<file path="src/rtl/z16_pkg.sv">
// Shared Z16 encoding constants, field layout and stream payload types.
// Imported by both the instruction decoder and the program writer.
package z16_pkg;

    localparam int unsigned INSTR_W = 16;
    localparam int unsigned OPC_W   = 4;
    localparam int unsigned REG_W   = 4;
    localparam int unsigned IMM_W   = 16;
    localparam int unsigned ADDR_W  = 16;
    localparam int unsigned CNT_W   = 16;
    localparam int unsigned ERRC_W  = 8;

    localparam int unsigned OPC_LSB     = 0;
    localparam int unsigned RD_LSB      = 4;
    localparam int unsigned RS1_LSB     = 8;
    localparam int unsigned RS2_LSB     = 12;
    localparam int unsigned IMM8_LSB    = 8;
    localparam int unsigned IMM4_HI_LSB = 12;
    localparam int unsigned IMM4_LO_LSB = 4;

    localparam int unsigned IMM8_W = 8;
    localparam int unsigned IMM4_W = 4;

    localparam logic [OPC_W-1:0] OP_LI8   = 4'h9;
    localparam logic [OPC_W-1:0] OP_ALUI4 = 4'hA;
    localparam logic [OPC_W-1:0] OP_STORE = 4'hB;

    typedef struct packed {
        logic [OPC_W-1:0] opcode;
        logic [REG_W-1:0] rd;
        logic [REG_W-1:0] rs1;
        logic [REG_W-1:0] rs2;
        logic [IMM_W-1:0] imm;
    } z16_fields_t;

    typedef enum logic [1:0] {
        ST_IDLE = 2'd0,
        ST_RUN  = 2'd1,
        ST_FULL = 2'd2
    } wr_state_t;

    // True when imm is the sign extension of its low 'width' bits.
    function automatic logic imm_fits(input logic [IMM_W-1:0] imm, input int unsigned width);
        logic ok;
        ok = 1'b1;
        for (int unsigned i = 0; i < IMM_W; i++) begin
            if ((i >= width - 1) && (imm[i[3:0]] != imm[IMM_W-1])) begin
                ok = 1'b0;
            end
        end
        return ok;
    endfunction

endpackage

</file>
<file path="src/rtl/z16_instr_pack.sv">
// Combinational packer: decoded Z16 fields -> 16-bit instruction word,
// plus a flag saying whether the immediate fits the opcode's field.
module z16_instr_pack
    import z16_pkg::*;
(
    input  z16_fields_t        i_fields,
    output logic [INSTR_W-1:0] o_word,
    output logic               o_imm_ok
);

    always_comb begin
        o_word   = '0;
        o_imm_ok = 1'b1;
        o_word[OPC_LSB +: OPC_W] = i_fields.opcode;
        case (i_fields.opcode)
            OP_LI8: begin
                o_word[IMM8_LSB +: IMM8_W] = i_fields.imm[IMM8_W-1:0];
                o_word[RD_LSB   +: REG_W]  = i_fields.rd;
                o_imm_ok = imm_fits(i_fields.imm, IMM8_W);
            end
            OP_ALUI4: begin
                o_word[IMM4_HI_LSB +: IMM4_W] = i_fields.imm[IMM4_W-1:0];
                o_word[RS1_LSB     +: REG_W]  = i_fields.rs1;
                o_word[RD_LSB      +: REG_W]  = i_fields.rd;
                o_imm_ok = imm_fits(i_fields.imm, IMM4_W);
            end
            OP_STORE: begin
                o_word[RS2_LSB     +: REG_W]  = i_fields.rs2;
                o_word[RS1_LSB     +: REG_W]  = i_fields.rs1;
                o_word[IMM4_LO_LSB +: IMM4_W] = i_fields.imm[IMM4_W-1:0];
                o_imm_ok = imm_fits(i_fields.imm, IMM4_W);
            end
            default: begin
                o_word[RS2_LSB +: REG_W] = i_fields.rs2;
                o_word[RS1_LSB +: REG_W] = i_fields.rs1;
                o_word[RD_LSB  +: REG_W] = i_fields.rd;
            end
        endcase
    end

endmodule

</file>
<file path="src/rtl/z16_program_writer.sv">
// Packs decoded instruction tuples into Z16 words and streams them into
// instruction memory at consecutive byte addresses, one session at a time.
module z16_program_writer
    import z16_pkg::*;
#(
    parameter int unsigned MAX_WORDS = 256
)(
    input  logic                i_clk,
    input  logic                i_rst,
    input  logic                i_start,
    input  logic [ADDR_W-1:0]   i_base_addr,
    input  logic                i_finish,
    input  logic                i_valid,
    output logic                o_ready,
    input  logic [OPC_W-1:0]    i_opcode,
    input  logic [REG_W-1:0]    i_rd_addr,
    input  logic [REG_W-1:0]    i_rs1_addr,
    input  logic [REG_W-1:0]    i_rs2_addr,
    input  logic [IMM_W-1:0]    i_imm,
    output logic                o_mem_wen,
    output logic [ADDR_W-1:0]   o_mem_addr,
    output logic [INSTR_W-1:0]  o_mem_wdata,
    output logic                o_busy,
    output logic                o_full,
    output logic                o_done,
    output logic [CNT_W-1:0]    o_count,
    output logic                o_err_imm,
    output logic [ERRC_W-1:0]   o_err_count
);

    localparam logic [CNT_W-1:0]  COUNT_MAX = CNT_W'(MAX_WORDS);
    localparam logic [ERRC_W-1:0] ERRC_SAT  = '1;

    wr_state_t           r_state,       w_state_nxt;
    logic [ADDR_W-1:0]   r_addr,        w_addr_nxt;
    logic [CNT_W-1:0]    r_count,       w_count_nxt;
    logic                r_err_imm,     w_err_imm_nxt;
    logic [ERRC_W-1:0]   r_err_count,   w_err_count_nxt;
    logic                r_mem_wen,     w_mem_wen_nxt;
    logic [ADDR_W-1:0]   r_mem_addr,    w_mem_addr_nxt;
    logic [INSTR_W-1:0]  r_mem_wdata,   w_mem_wdata_nxt;
    logic                r_done,        w_done_nxt;
    logic                r_ready;
    logic                r_busy;
    logic                r_full;

    z16_fields_t         w_fields;
    logic [INSTR_W-1:0]  w_word;
    logic                w_imm_ok;
    logic                w_accept;
    logic [CNT_W-1:0]    w_count_inc;

    assign w_fields = '{opcode: i_opcode, rd: i_rd_addr, rs1: i_rs1_addr,
                        rs2: i_rs2_addr, imm: i_imm};

    z16_instr_pack u_pack (
        .i_fields (w_fields),
        .o_word   (w_word),
        .o_imm_ok (w_imm_ok)
    );

    assign w_accept    = i_valid && (r_state == ST_RUN);
    assign w_count_inc = r_count + CNT_W'(1);

    // Next-state and next-output logic for every register.
    always_comb begin
        w_state_nxt     = r_state;
        w_addr_nxt      = r_addr;
        w_count_nxt     = r_count;
        w_err_imm_nxt   = r_err_imm;
        w_err_count_nxt = r_err_count;
        w_mem_wen_nxt   = 1'b0;
        w_mem_addr_nxt  = r_mem_addr;
        w_mem_wdata_nxt = r_mem_wdata;
        w_done_nxt      = 1'b0;

        case (r_state)
            ST_RUN, ST_FULL: begin
                if (w_accept) begin
                    if (w_imm_ok) begin
                        w_mem_wen_nxt   = 1'b1;
                        w_mem_addr_nxt  = r_addr;
                        w_mem_wdata_nxt = w_word;
                        w_addr_nxt      = r_addr + ADDR_W'(2);
                        w_count_nxt     = w_count_inc;
                    end else begin
                        w_err_imm_nxt = 1'b1;
                        if (r_err_count != ERRC_SAT) begin
                            w_err_count_nxt = r_err_count + ERRC_W'(1);
                        end
                    end
                end
                // A finish wins over filling up; the tuple above is still written.
                if (i_finish) begin
                    w_state_nxt = ST_IDLE;
                    w_done_nxt  = 1'b1;
                end else if (w_accept && w_imm_ok && (w_count_inc == COUNT_MAX)) begin
                    w_state_nxt = ST_FULL;
                end
            end
            default: begin
                if (i_start) begin
                    w_state_nxt     = ST_RUN;
                    w_addr_nxt      = i_base_addr & ADDR_W'(16'hFFFE);
                    w_count_nxt     = '0;
                    w_err_imm_nxt   = 1'b0;
                    w_err_count_nxt = '0;
                end
            end
        endcase
    end

    always_ff @(posedge i_clk or posedge i_rst) begin
        if (i_rst) begin
            r_state     <= ST_IDLE;
            r_addr      <= '0;
            r_count     <= '0;
            r_err_imm   <= 1'b0;
            r_err_count <= '0;
            r_mem_wen   <= 1'b0;
            r_mem_addr  <= '0;
            r_mem_wdata <= '0;
            r_done      <= 1'b0;
            r_ready     <= 1'b0;
            r_busy      <= 1'b0;
            r_full      <= 1'b0;
        end else begin
            r_state     <= w_state_nxt;
            r_addr      <= w_addr_nxt;
            r_count     <= w_count_nxt;
            r_err_imm   <= w_err_imm_nxt;
            r_err_count <= w_err_count_nxt;
            r_mem_wen   <= w_mem_wen_nxt;
            r_mem_addr  <= w_mem_addr_nxt;
            r_mem_wdata <= w_mem_wdata_nxt;
            r_done      <= w_done_nxt;
            r_ready     <= (w_state_nxt == ST_RUN);
            r_busy      <= (w_state_nxt != ST_IDLE);
            r_full      <= (w_state_nxt == ST_FULL);
        end
    end

    assign o_ready     = r_ready;
    assign o_busy      = r_busy;
    assign o_full      = r_full;
    assign o_done      = r_done;
    assign o_mem_wen   = r_mem_wen;
    assign o_mem_addr  = r_mem_addr;
    assign o_mem_wdata = r_mem_wdata;
    assign o_count     = r_count;
    assign o_err_imm   = r_err_imm;
    assign o_err_count = r_err_count;

endmodule
</file>
<file path="config.mk">
export PLATFORM = ihp-sg13g2
export DESIGN_NAME = z16_program_writer
export DESIGN_NICKNAME = d
export VERILOG_FILES = /design/src/rtl/z16_pkg.sv /design/src/rtl/z16_instr_pack.sv /design/src/rtl/z16_program_writer.sv
export SDC_FILE = /design/constraint.sdc
export NUM_CORES = 1
export LEC_CHECK = 0
export BUFFER_PORTS_ARGS = -buffer_cell sg13g2_buf_2
export CAP_MARGIN = 40
export CORE_MARGIN = 35
export CORE_UTILIZATION = 50
export DETAILED_ROUTE_END_ITERATION = 16
export HOLD_SLACK_MARGIN = 0.12
export MAX_ROUTING_LAYER = Metal4
export PLACE_DENSITY = 0.81
export SKIP_CTS_REPAIR_TIMING = 1
export SYNTH_ARGS = -nofsm -noshare
export SYNTH_HDL_FRONTEND = slang
export SYNTH_SLANG_ARGS = --single-unit
</file>
<file path="constraint.sdc">
create_clock -name i_clk -period 2.6 [get_ports i_clk]
set_clock_uncertainty 0.1 [all_clocks]
set_input_delay 0.26 -clock i_clk [delete_from_list [all_inputs] [get_ports i_clk]]
set_output_delay 0.26 -clock i_clk [all_outputs]
set_load 0.005 [all_outputs]
</file>
==> flow_summary.toml, run 1 <==
[status]
status = "finished, violations left"
violations = "fanout limit"

[global_route]
grt_pass1_wl_mm = 27.5
antenna_found_initial = 0
grt_pass1_vias = 3921
grt_max_degree = 17
grt_overflow = 0
grtUsageTotal_pct = 9.15

[logic_synthesis]
yosys-top-cells-count = "dfrbpq_1, o21ai_1, nand2_1"
ys_warn_count = 1
synth_area_um2 = 7600
synth_compound_area_share_pct = 17.4
netlist.area_leader.share_pct = 50.3
synth_comb_area_leader = "simple AND/OR/NAND/NOR gates"
postSynthCellCount = 467
synthFlopType = "dfrbpq_1"
synth.largest_area_cell = "dfrbpq_1"
synth-seq-cells = 78
yosys.area_share.simple_pct = 21.4
yosysUniqueCellTypes = 39
synth_fp_nets = 520
synth_most_common_cell = "dfrbpq_1"
syn_avg_cell_area_um2 = 16.3
yosysSeqAreaShare_pct = 50.3
muxShareOfSynthArea_pct = 3.37
ys_top_cells_by_area = "dfrbpq_1, o21ai_1, nand2_1"
yosys.area_share.xor_xnor_pct = 0.764

[floorplan]
io_pins = 115
taps = 0
start_util_pct = 52.8
coreArea_um2 = 14400
die_w_um = 193
die_area_um2 = 37400
dieHeight_um = 193
row_count = 31

[timing]
slew_headroom_pct = 81.6
drv_slew = 0
period_needed_ps = 2060
setup_viol = 0
max_freq_mhz = 485
post-route-period-util_pct = 79.3
worst_slew_pin_slew_ps = 461
rsz0062_at_grt = "no"
drv_fanout = 1
finalHoldViolations = 0
tns_ps = 0

[placed_design]
dp_hpwl_mm = 15.1
io_buffer_count = 112
routabilityCongestion = 0.653

[clock_tree]
cts_max_path_buffers = 2
h-tree-depth = 4
cts_tree = "built"
cts.clk_slew.worst_paths_ps = 30
clkLatencyLatePin_ps = 330
numCtsBuffers = 17
cts-root-buf = "buf_4"
cts_num_sinks = 78

[critical_path]
cpMaxStageDelayCell = "a221oi_1"
startpoint_type = "input pin"
critical_path.cell_chain = "dlygate4sd3_1 -> buf_2 -> nand2b_1 -> nor3_1 -> a221oi_1 -> buf_1 -> a21oi_2 -> buf_1 -> a21o_1 -> a21o_1"
critPathCaptureType = "flop"
cp_max_fo = 8
critPathRequiredTime_ps = 2720
reg2reg_depth = 8
critical_path_class = "in2reg"
worst-endpoint-arrival_ps = 2180
crit_path_max_incr_delay_ps = 400

[routing]
ant_nets = 0
num_vias = 3979
drc = 0
wl_per_cell_um = 29.6
first_pass_iters = 4
routed_wl_mm = 19.1
viasPerCell = 6.17
drt_iter0_markers = 242

[flow_run]
maxCapViolations = 0

[pwr]
p_leak_nw = 369
power_mw = 3.66
ir_worst_vdd_v = 0.00722
powerDensity_nw_per_um2 = 384

[final_layout]
diodes = 0
drive_above_1_share_pct = 21.7
synthToLayoutAreaGrowth_pct = 25.3
nets = 698
num-fill-cells = 722

[worst_hold_path]
min_path_type = "in2reg"
hold_depth = 5
-- cell usage in the layout, fill, tap and decap left out, drive strengths merged, types with 5 or more instances in the layout --
cell	synthesis	layout
nor3	14	14
a21oi	36	36
mux2	14	14
and4	5	5
nand3b	8	8
dfrbpq	78	78
dlygate4sd3	0	32
a22oi	14	14
nor4	9	9
a21o	12	12
or2	6	6
nand2	47	47
nor2	25	25
buf	31	175
o21ai	71	71
nor2b	14	14
and2	10	10
nand4	13	13
inv	28	30
nand2b	7	7
nand3	12	12
-- registers in the layout, summed over array words and instances (netlist names) --
signal and flops:
o_count 16, o_mem_wdata 16, o_mem_addr 15, r_addr 15
o_err_count 8, r_state 2, o_busy 1, o_done 1
o_err_imm 1, o_full 1, o_mem_wen 1, o_ready 1
-- power breakdown --
part | switching, mW | total (mW) | internal [mW]
clock | 0.309 | 0.775 | 0.466
combinational | 0.374 | 0.705 | 0.330
sequential | 0.142 | 2.18 | 2.04
-- critical path, delay by kind of cell --
kind	cells	cell delay [ps]
AOI/OAI and AO/OA	4	850
buffers and inverters	4	930
and+or+nand+nor	2	140
-- per-layer routing --
| layer | global-route usage, % | up-vias | wire, um | part of all wire, % |
|---|---|---|---|---|
| Metal1 | - | 2051 | - | - |
| Metal2 | 17.4 | 1817 | 10500 | 55 |
| Metal3 | 9.78 | 111 | 7680 | 40 |
| Metal4 | 0.106 | 0 | 897 | 4.7 |
| Metal5 | - | - | 0 | 0 |
-- final cells by class --
class	instances	area, um^2	share of cell area [%]
clock buffer	17	392	4.12
clock inverter	2	10.9	0.114
inverter	28	154	1.62
multi-input combinational	329	3260	34.3
sequential	78	3820	40.1
tie	1	7.26	0.0762
timing repair buffer	190	1870	19.7
-- metrics by stage --
stage               hold WS [ps]  util, %  instances  worst slack [ps]  instance area [um^2]
floorplan                    170        -        467               678                  7600
global placement             170     59.7        594               543                  8600
detailed placement           175     59.7        594               461                  8600
CTS                        -60.7     62.5        613               815                  9000
global route                 132     66.1        645               459                  9520
finish                       129     66.1        645               538                  9520
-- worst paths after layout --
| check | start | endpoint | slack [ps] |
|---|---|---|---|
| max | i_opcode[3] | o_count[14]$_DFFE_PP0P_ | 540 |
| min | i_rs2_addr[3] | o_mem_wdata[15]$_DFFE_PP0P_ | 130 |
| max reg2reg | r_state[0]$_DFF_PP0_ | o_mem_wdata[9]$_DFFE_PP0P_ | 880 |
| min reg2reg | o_mem_addr[11]$_DFFE_PP0P_ | o_mem_addr[11]$_DFFE_PP0P_ | 180 |
| max in group asynchronous | i_rst | o_mem_addr[15]$_DFFE_PP0P_ | 1690 |
| min in group asynchronous | i_rst | o_mem_wdata[12]$_DFFE_PP0P_ | 270 |
-- cell families (layout without fill, tap and decap cells) --
logic type,after synthesis,after routing
and+or+nand+nor,175,175
AOI/OAI and AO/OA,136,136
DFF,78,78
buffers and inverters,59,237
muxes,14,14
xor gates and xnor gates,4,4
other,1,1
Power figures use the tool's default switching activity.
==> inputs of run 2 (changes only) <==
- clock period: 2.6 -> 2 ns (I/O delays scaled with it)
==> run 2 against run 1 <==
  * The flow still finishes with violations (fanout limit)
  * Critical path depth is the same
  * Final cell count grew 1.4%
  * Sequential power grew 30%
  * Combinational power grew 32%
  * Power grew 30%
  * First-iteration DRC count shrank 26%
  * Clock-buffer cell count is the same
  * Sequential share of layout area shrank 0.54 points
  * Global-route usage shrank 0.19 points
  * Critical endpoint is now r_addr[9]$_DFFE_PP0P_
==> flow_summary.toml, run 2 (synthesis gave the netlist of run 1 again) <==
[final_layout]
multi_input_area_um2 = 3260
nets = 707
synthToLayoutAreaGrowth_pct = 27.0
diodes = 0
final_cell_area_um2 = 9650
num-fill-cells = 683
layout_commonest_cell = "buf_2"
drive_above_1_share_pct = 21.7
layout_common_cells = "buf_2, dfrbpq_1, o21ai_1, buf_1, nand2_1"
seqCellArea_um2 = 3820
instances_no_fill = 654

[timing]
period_needed_ps = 1790
worst_slew_pin_slew_ps = 479
rsz0062_at_grt = "no"
fin_ws_ps = 207
hold_slack_ps = 130
setup_viol = 0
max_freq_mhz = 558
finalHoldViolations = 0
drv_fanout = 1
slew_headroom_pct = 80.9
tns_ps = 0
drv_slew = 0
post-route-period-util_pct = 89.7

[global_route]
grtUsageTotal_pct = 8.96
metal4_usage_pct = 0.106
grt.metal3_usage_pct = 9.51
grt_overflow = 0
grt_pass1_vias = 3839
use_metal2_pct = 17.1
busiest_layer = "Metal2"
grt_max_degree = 17
grt_pass1_wl_mm = 26.9
antenna_found_initial = 0

[clock_tree]
cts_num_sinks = 78
cts_max_path_buffers = 2
cts-root-buf = "buf_4"
cts_tree = "built"
h-tree-depth = 4
cts.clk_slew.worst_paths_ps = 30
clkLatencyLatePin_ps = 330
numCtsBuffers = 17

[floorplan]
io_pins = 115
die_area_um2 = 37400
coreArea_um2 = 14400
dieHeight_um = 193
start_util_pct = 52.8
die_w_um = 193
taps = 0
row_count = 31

[critical_path]
path_buf_inv = 5
critPathRequiredTime_ps = 2110
critPathCaptureType = "flop"
crit_path_max_incr_delay_ps = 360
startpoint_type = "input pin"
rr_startpoint = "o_count[2]$_DFFE_PP0P_"
worst-endpoint-arrival_ps = 1900
cpMaxStageDelayCell = "dlygate4sd3_1"
crit_family = "buffers and inverters"
critical_path.cell_chain = "dlygate4sd3_1 -> buf_2 -> and4_1 -> a221oi_1 -> a221oi_1 -> buf_1 -> a21o_1 -> buf_1 -> buf_1 -> a22oi_1"
critPathLaunch = "i_imm[3]"
crit_top_cell = "buf_1"
r2r_slack_ps = 400
critical_path_class = "in2reg"
cp_max_fo = 8

[routing]
wl_per_cell_um = 29.3
metal3_length_mm = 7.63
drt_iter0_markers = 178
routed_wl_mm = 19.1
route.metal4.wl_mm = 1.00
ant_nets = 0
drc = 0
viasPerCell = 6.20
first_pass_iters = 4
num_vias = 4052
wl_metal2_mm = 10.5

[pwr]
ir_worst_vdd_v = 0.0118
p_leak_nw = 367
powerDensity_nw_per_um2 = 494

[placed_design]
io_buffer_count = 112
dp_cells = 597
dp_slack_ps = 148
dp_hpwl_mm = 14.8
routabilityCongestion = 0.653
place_area_um2 = 8630

[status]
status = "finished, violations left"
violations = "fanout limit"

[worst_hold_path]
hold_start = "i_imm[5]"
min_path_type = "in2reg"

[flow_run]
maxCapViolations = 0
==> run 2: changes by cell type in the layout (fill, tap and decap cells not counted), sizes merged <==
cell and change:
dlygate4sd3 +6, buf +3
==> run 2: layer usage <==
| layer | up-vias | share of wire, % |
|---|---|---|
| Metal5 | - | 0 |
| Metal4 | 0 | 5.2 |
| Metal3 | 136 | 40 |
| Metal2 | 1840 | 55 |
| Metal1 | 2076 | - |
==> run 2: per-stage QoR <==
stage          utilization (%)  power, mW
4_1_cts                   62.7       4.75
6_report                  67.0       4.77
3_3_place_gp              59.9       3.70
2_1_floorplan                -       3.32
5_1_grt                   67.0       5.00
3_5_place_dp              59.9       3.75
==> run 2: tightest hold or removal path, stage by stage <==
cell	delay, ps
buf_2	70
nor3_1	40
a21oi_1	50
o21ai_1	70
o21ai_1	80
==> run 2: final timing paths <==
path | cells after the start | to
setup / recovery | 10 | r_addr[9]$_DFFE_PP0P_
hold / removal | 5 | o_mem_wdata[13]$_DFFE_PP0P_
setup reg to reg | 6 | o_count[14]$_DFFE_PP0P_
hold reg to reg | 2 | o_mem_wdata[13]$_DFFE_PP0P_
max in group asynchronous | 4 | o_err_count[5]$_DFFE_PP0P_
min in group asynchronous | 3 | o_count[2]$_DFFE_PP0P_
==> run 2: final cells by class <==
class / instances / area share (%)
Inverter: 28 / 1.60
Clock inverter: 2 / 0.113
Timing Repair Buffer: 199 / 20.7
Tie cell: 1 / 0.0752
Multi-Input combinational cell: 329 / 33.8
Clock buffer: 17 / 4.06
Sequential cell: 78 / 39.6
==> run 2: where the power goes <==
group / switching (mW) / internal [mW]
Clock: 0.398 / 0.605
Combinational: 0.492 / 0.442
Sequential: 0.186 / 2.65
Total: 1.08 / 3.69
==> inputs of run 3 (changes only) <==
- BUFFER_PORTS_ARGS: -buffer_cell sg13g2_buf_2 -> unset
- DONT_BUFFER_PORTS: unset -> 1
- PLACE_DENSITY: 0.81 -> unset
- PLACE_DENSITY_LB_ADDON: unset -> 0.3
- TNS_END_PERCENT: unset -> 50
==> run 3 against run 2 <==
  * The run still ends with fanout limit unresolved
  * Die area stayed put
  * First-iteration DRC count is 36% higher
  * Utilization is 6.2 points lower
  * Maximum frequency is 2.5% lower
  * Clock power hardly changed
  * Highest routed layer unchanged
==> flow_summary.toml, run 3 (synthesis gave the netlist of run 1 again) <==
[critical_path]
crit_family = "buffers and inverters"
crit_path_max_incr_delay_ps = 530
cpMaxStageDelayCell = "dlygate4sd3_1"
path_buf_inv = 3
critPathRequiredTime_ps = 2100
cp_max_fo = 16
critical_path.cell_chain = "dlygate4sd3_1 -> nand3b_1 -> o21ai_1 -> a22oi_1 -> dlygate4sd3_1 -> o21ai_1 -> dlygate4sd3_1 -> o21ai_1"
critical_path_class = "in2reg"
startpoint_type = "input pin"
worst-endpoint-arrival_ps = 1940
critPathCaptureType = "flop"

[flow_run]
maxCapViolations = 0

[placed_design]
routabilityCongestion = 0.646
dp_cells = 487
place_area_um2 = 7640
dp_slack_ps = 199
io_buffer_count = 0
dp_hpwl_mm = 14.1

[worst_hold_path]
min_path_type = "in2reg"

[clock_tree]
h-tree-depth = 4
cts-root-buf = "buf_4"
cts_num_sinks = 78
cts_tree = "built"
cts.clk_slew.worst_paths_ps = 30
cts_max_path_buffers = 2
numCtsBuffers = 17
clkLatencyLatePin_ps = 340

[final_layout]
instances_no_fill = 550
num-fill-cells = 732
layout_common_cells = "dfrbpq_1, o21ai_1, nand2_1, buf_1, dlygate4sd3_1"
utilization_pct = 60.8
layout_commonest_cell = "dfrbpq_1"
synthToLayoutAreaGrowth_pct = 15.3
final_cell_area_um2 = 8760
drive_above_1_share_pct = 6.00
diodes = 0
nets = 603

[pwr]
powerDensity_nw_per_um2 = 521
ir_worst_vdd_v = 0.00619
sw_frac_of_total_pct = 22.3
power_frac_clock_pct = 22.1
power.internal_mw = 3.55
power_mw = 4.56
power.switching_mw = 1.02
p_leak_nw = 412
p_comb_share_pct = 14.4
p_seq_share_pct = 63.6

[floorplan]
die_w_um = 193
taps = 0
start_util_pct = 52.8
row_count = 31
io_pins = 115
dieHeight_um = 193
die_area_um2 = 37400
coreArea_um2 = 14400

[timing]
tns_ps = 0
max_freq_mhz = 544
fin_ws_ps = 162
post-route-period-util_pct = 91.9
slew_headroom_pct = 79.6
rsz0062_at_grt = "no"
hold_slack_ps = 108
period_needed_ps = 1840
drv_fanout = 2
finalHoldViolations = 0
drv_slew = 0
setup_viol = 0
worst_slew_pin_slew_ps = 512

[global_route]
grt_pass1_vias = 3377
grt_overflow = 0
grtUsageTotal_pct = 8.55
grt_max_degree = 22
antenna_found_initial = 0
grt_pass1_wl_mm = 25.3

[status]
violations = "fanout limit"
status = "finished, violations left"

[routing]
viasPerCell = 6.71
drc = 0
wl_per_cell_um = 33.1
first_pass_iters = 4
drt_iter0_markers = 242
ant_nets = 0
routed_wl_mm = 18.2
num_vias = 3691
run 3: changes by cell type in the layout (fill, tap and decap cells not counted):
cell | previous run | this run
buf_2 | 113 | 3
buf_4 | 2 | 3
dlygate4sd3_1 | 38 | 44
buf_1 | 47 | 46
run 3: final cells by class:
class / count / area, um^2 / area share (%)
Clock buffer: 17 / 392 / 4.47
Clock inverter: 2 / 10.9 / 0.124
Inverter: 28 / 154 / 1.76
Multi-Input combinational cell: 329 / 3260 / 37.3
Sequential cell: 78 / 3820 / 43.6
Tie cell: 1 / 7.26 / 0.0829
Timing Repair Buffer: 95 / 1110 / 12.7
run 3: power groups by stage:
| stage | Clock (mW) | Combinational, mW | Sequential, mW |
|---|---|---|---|
| global route | 1.10 | 0.732 | 2.97 |
| floorplan | 0 | 0.498 | 2.82 |
| finish | 1.01 | 0.655 | 2.90 |
| CTS | 1.03 | 0.586 | 2.93 |
| detailed placement | 0 | 0.584 | 2.95 |
| global placement | 0 | 0.559 | 2.94 |
run 3: metal layers:
metal   wire length (um)  track usage (%)  vias to the layer above
Metal5                 0                -                        -
Metal4               594                0                        0
Metal3              7840             9.79                      114
Metal2              9770             15.5                     1712
Metal1                 -                -                     1865
run 3: worst paths after layout:
path | cells past startpoint | startpoint | to | slack [ps]
setup reg to reg | 6 | r_addr[2]$_DFFE_PP0P_ | r_addr[15]$_DFFE_PP0P_ | 400
setup / recovery | 8 | i_opcode[1] | o_mem_wdata[12]$_DFFE_PP0P_ | 160
hold reg to reg | 2 | r_addr[10]$_DFFE_PP0P_ | r_addr[10]$_DFFE_PP0P_ | 200
max in group asynchronous | 4 | i_rst | o_mem_wdata[13]$_DFFE_PP0P_ | 960
hold / removal | 3 | i_opcode[0] | o_mem_wdata[4]$_DFFE_PP0P_ | 110
min in group asynchronous | 3 | i_rst | o_busy$_DFF_PP0_ | 430
run 3: worst min-delay path, stage by stage:
cell,delay [ps]
and3_1,140
a21oi_1,110
o21ai_1,50
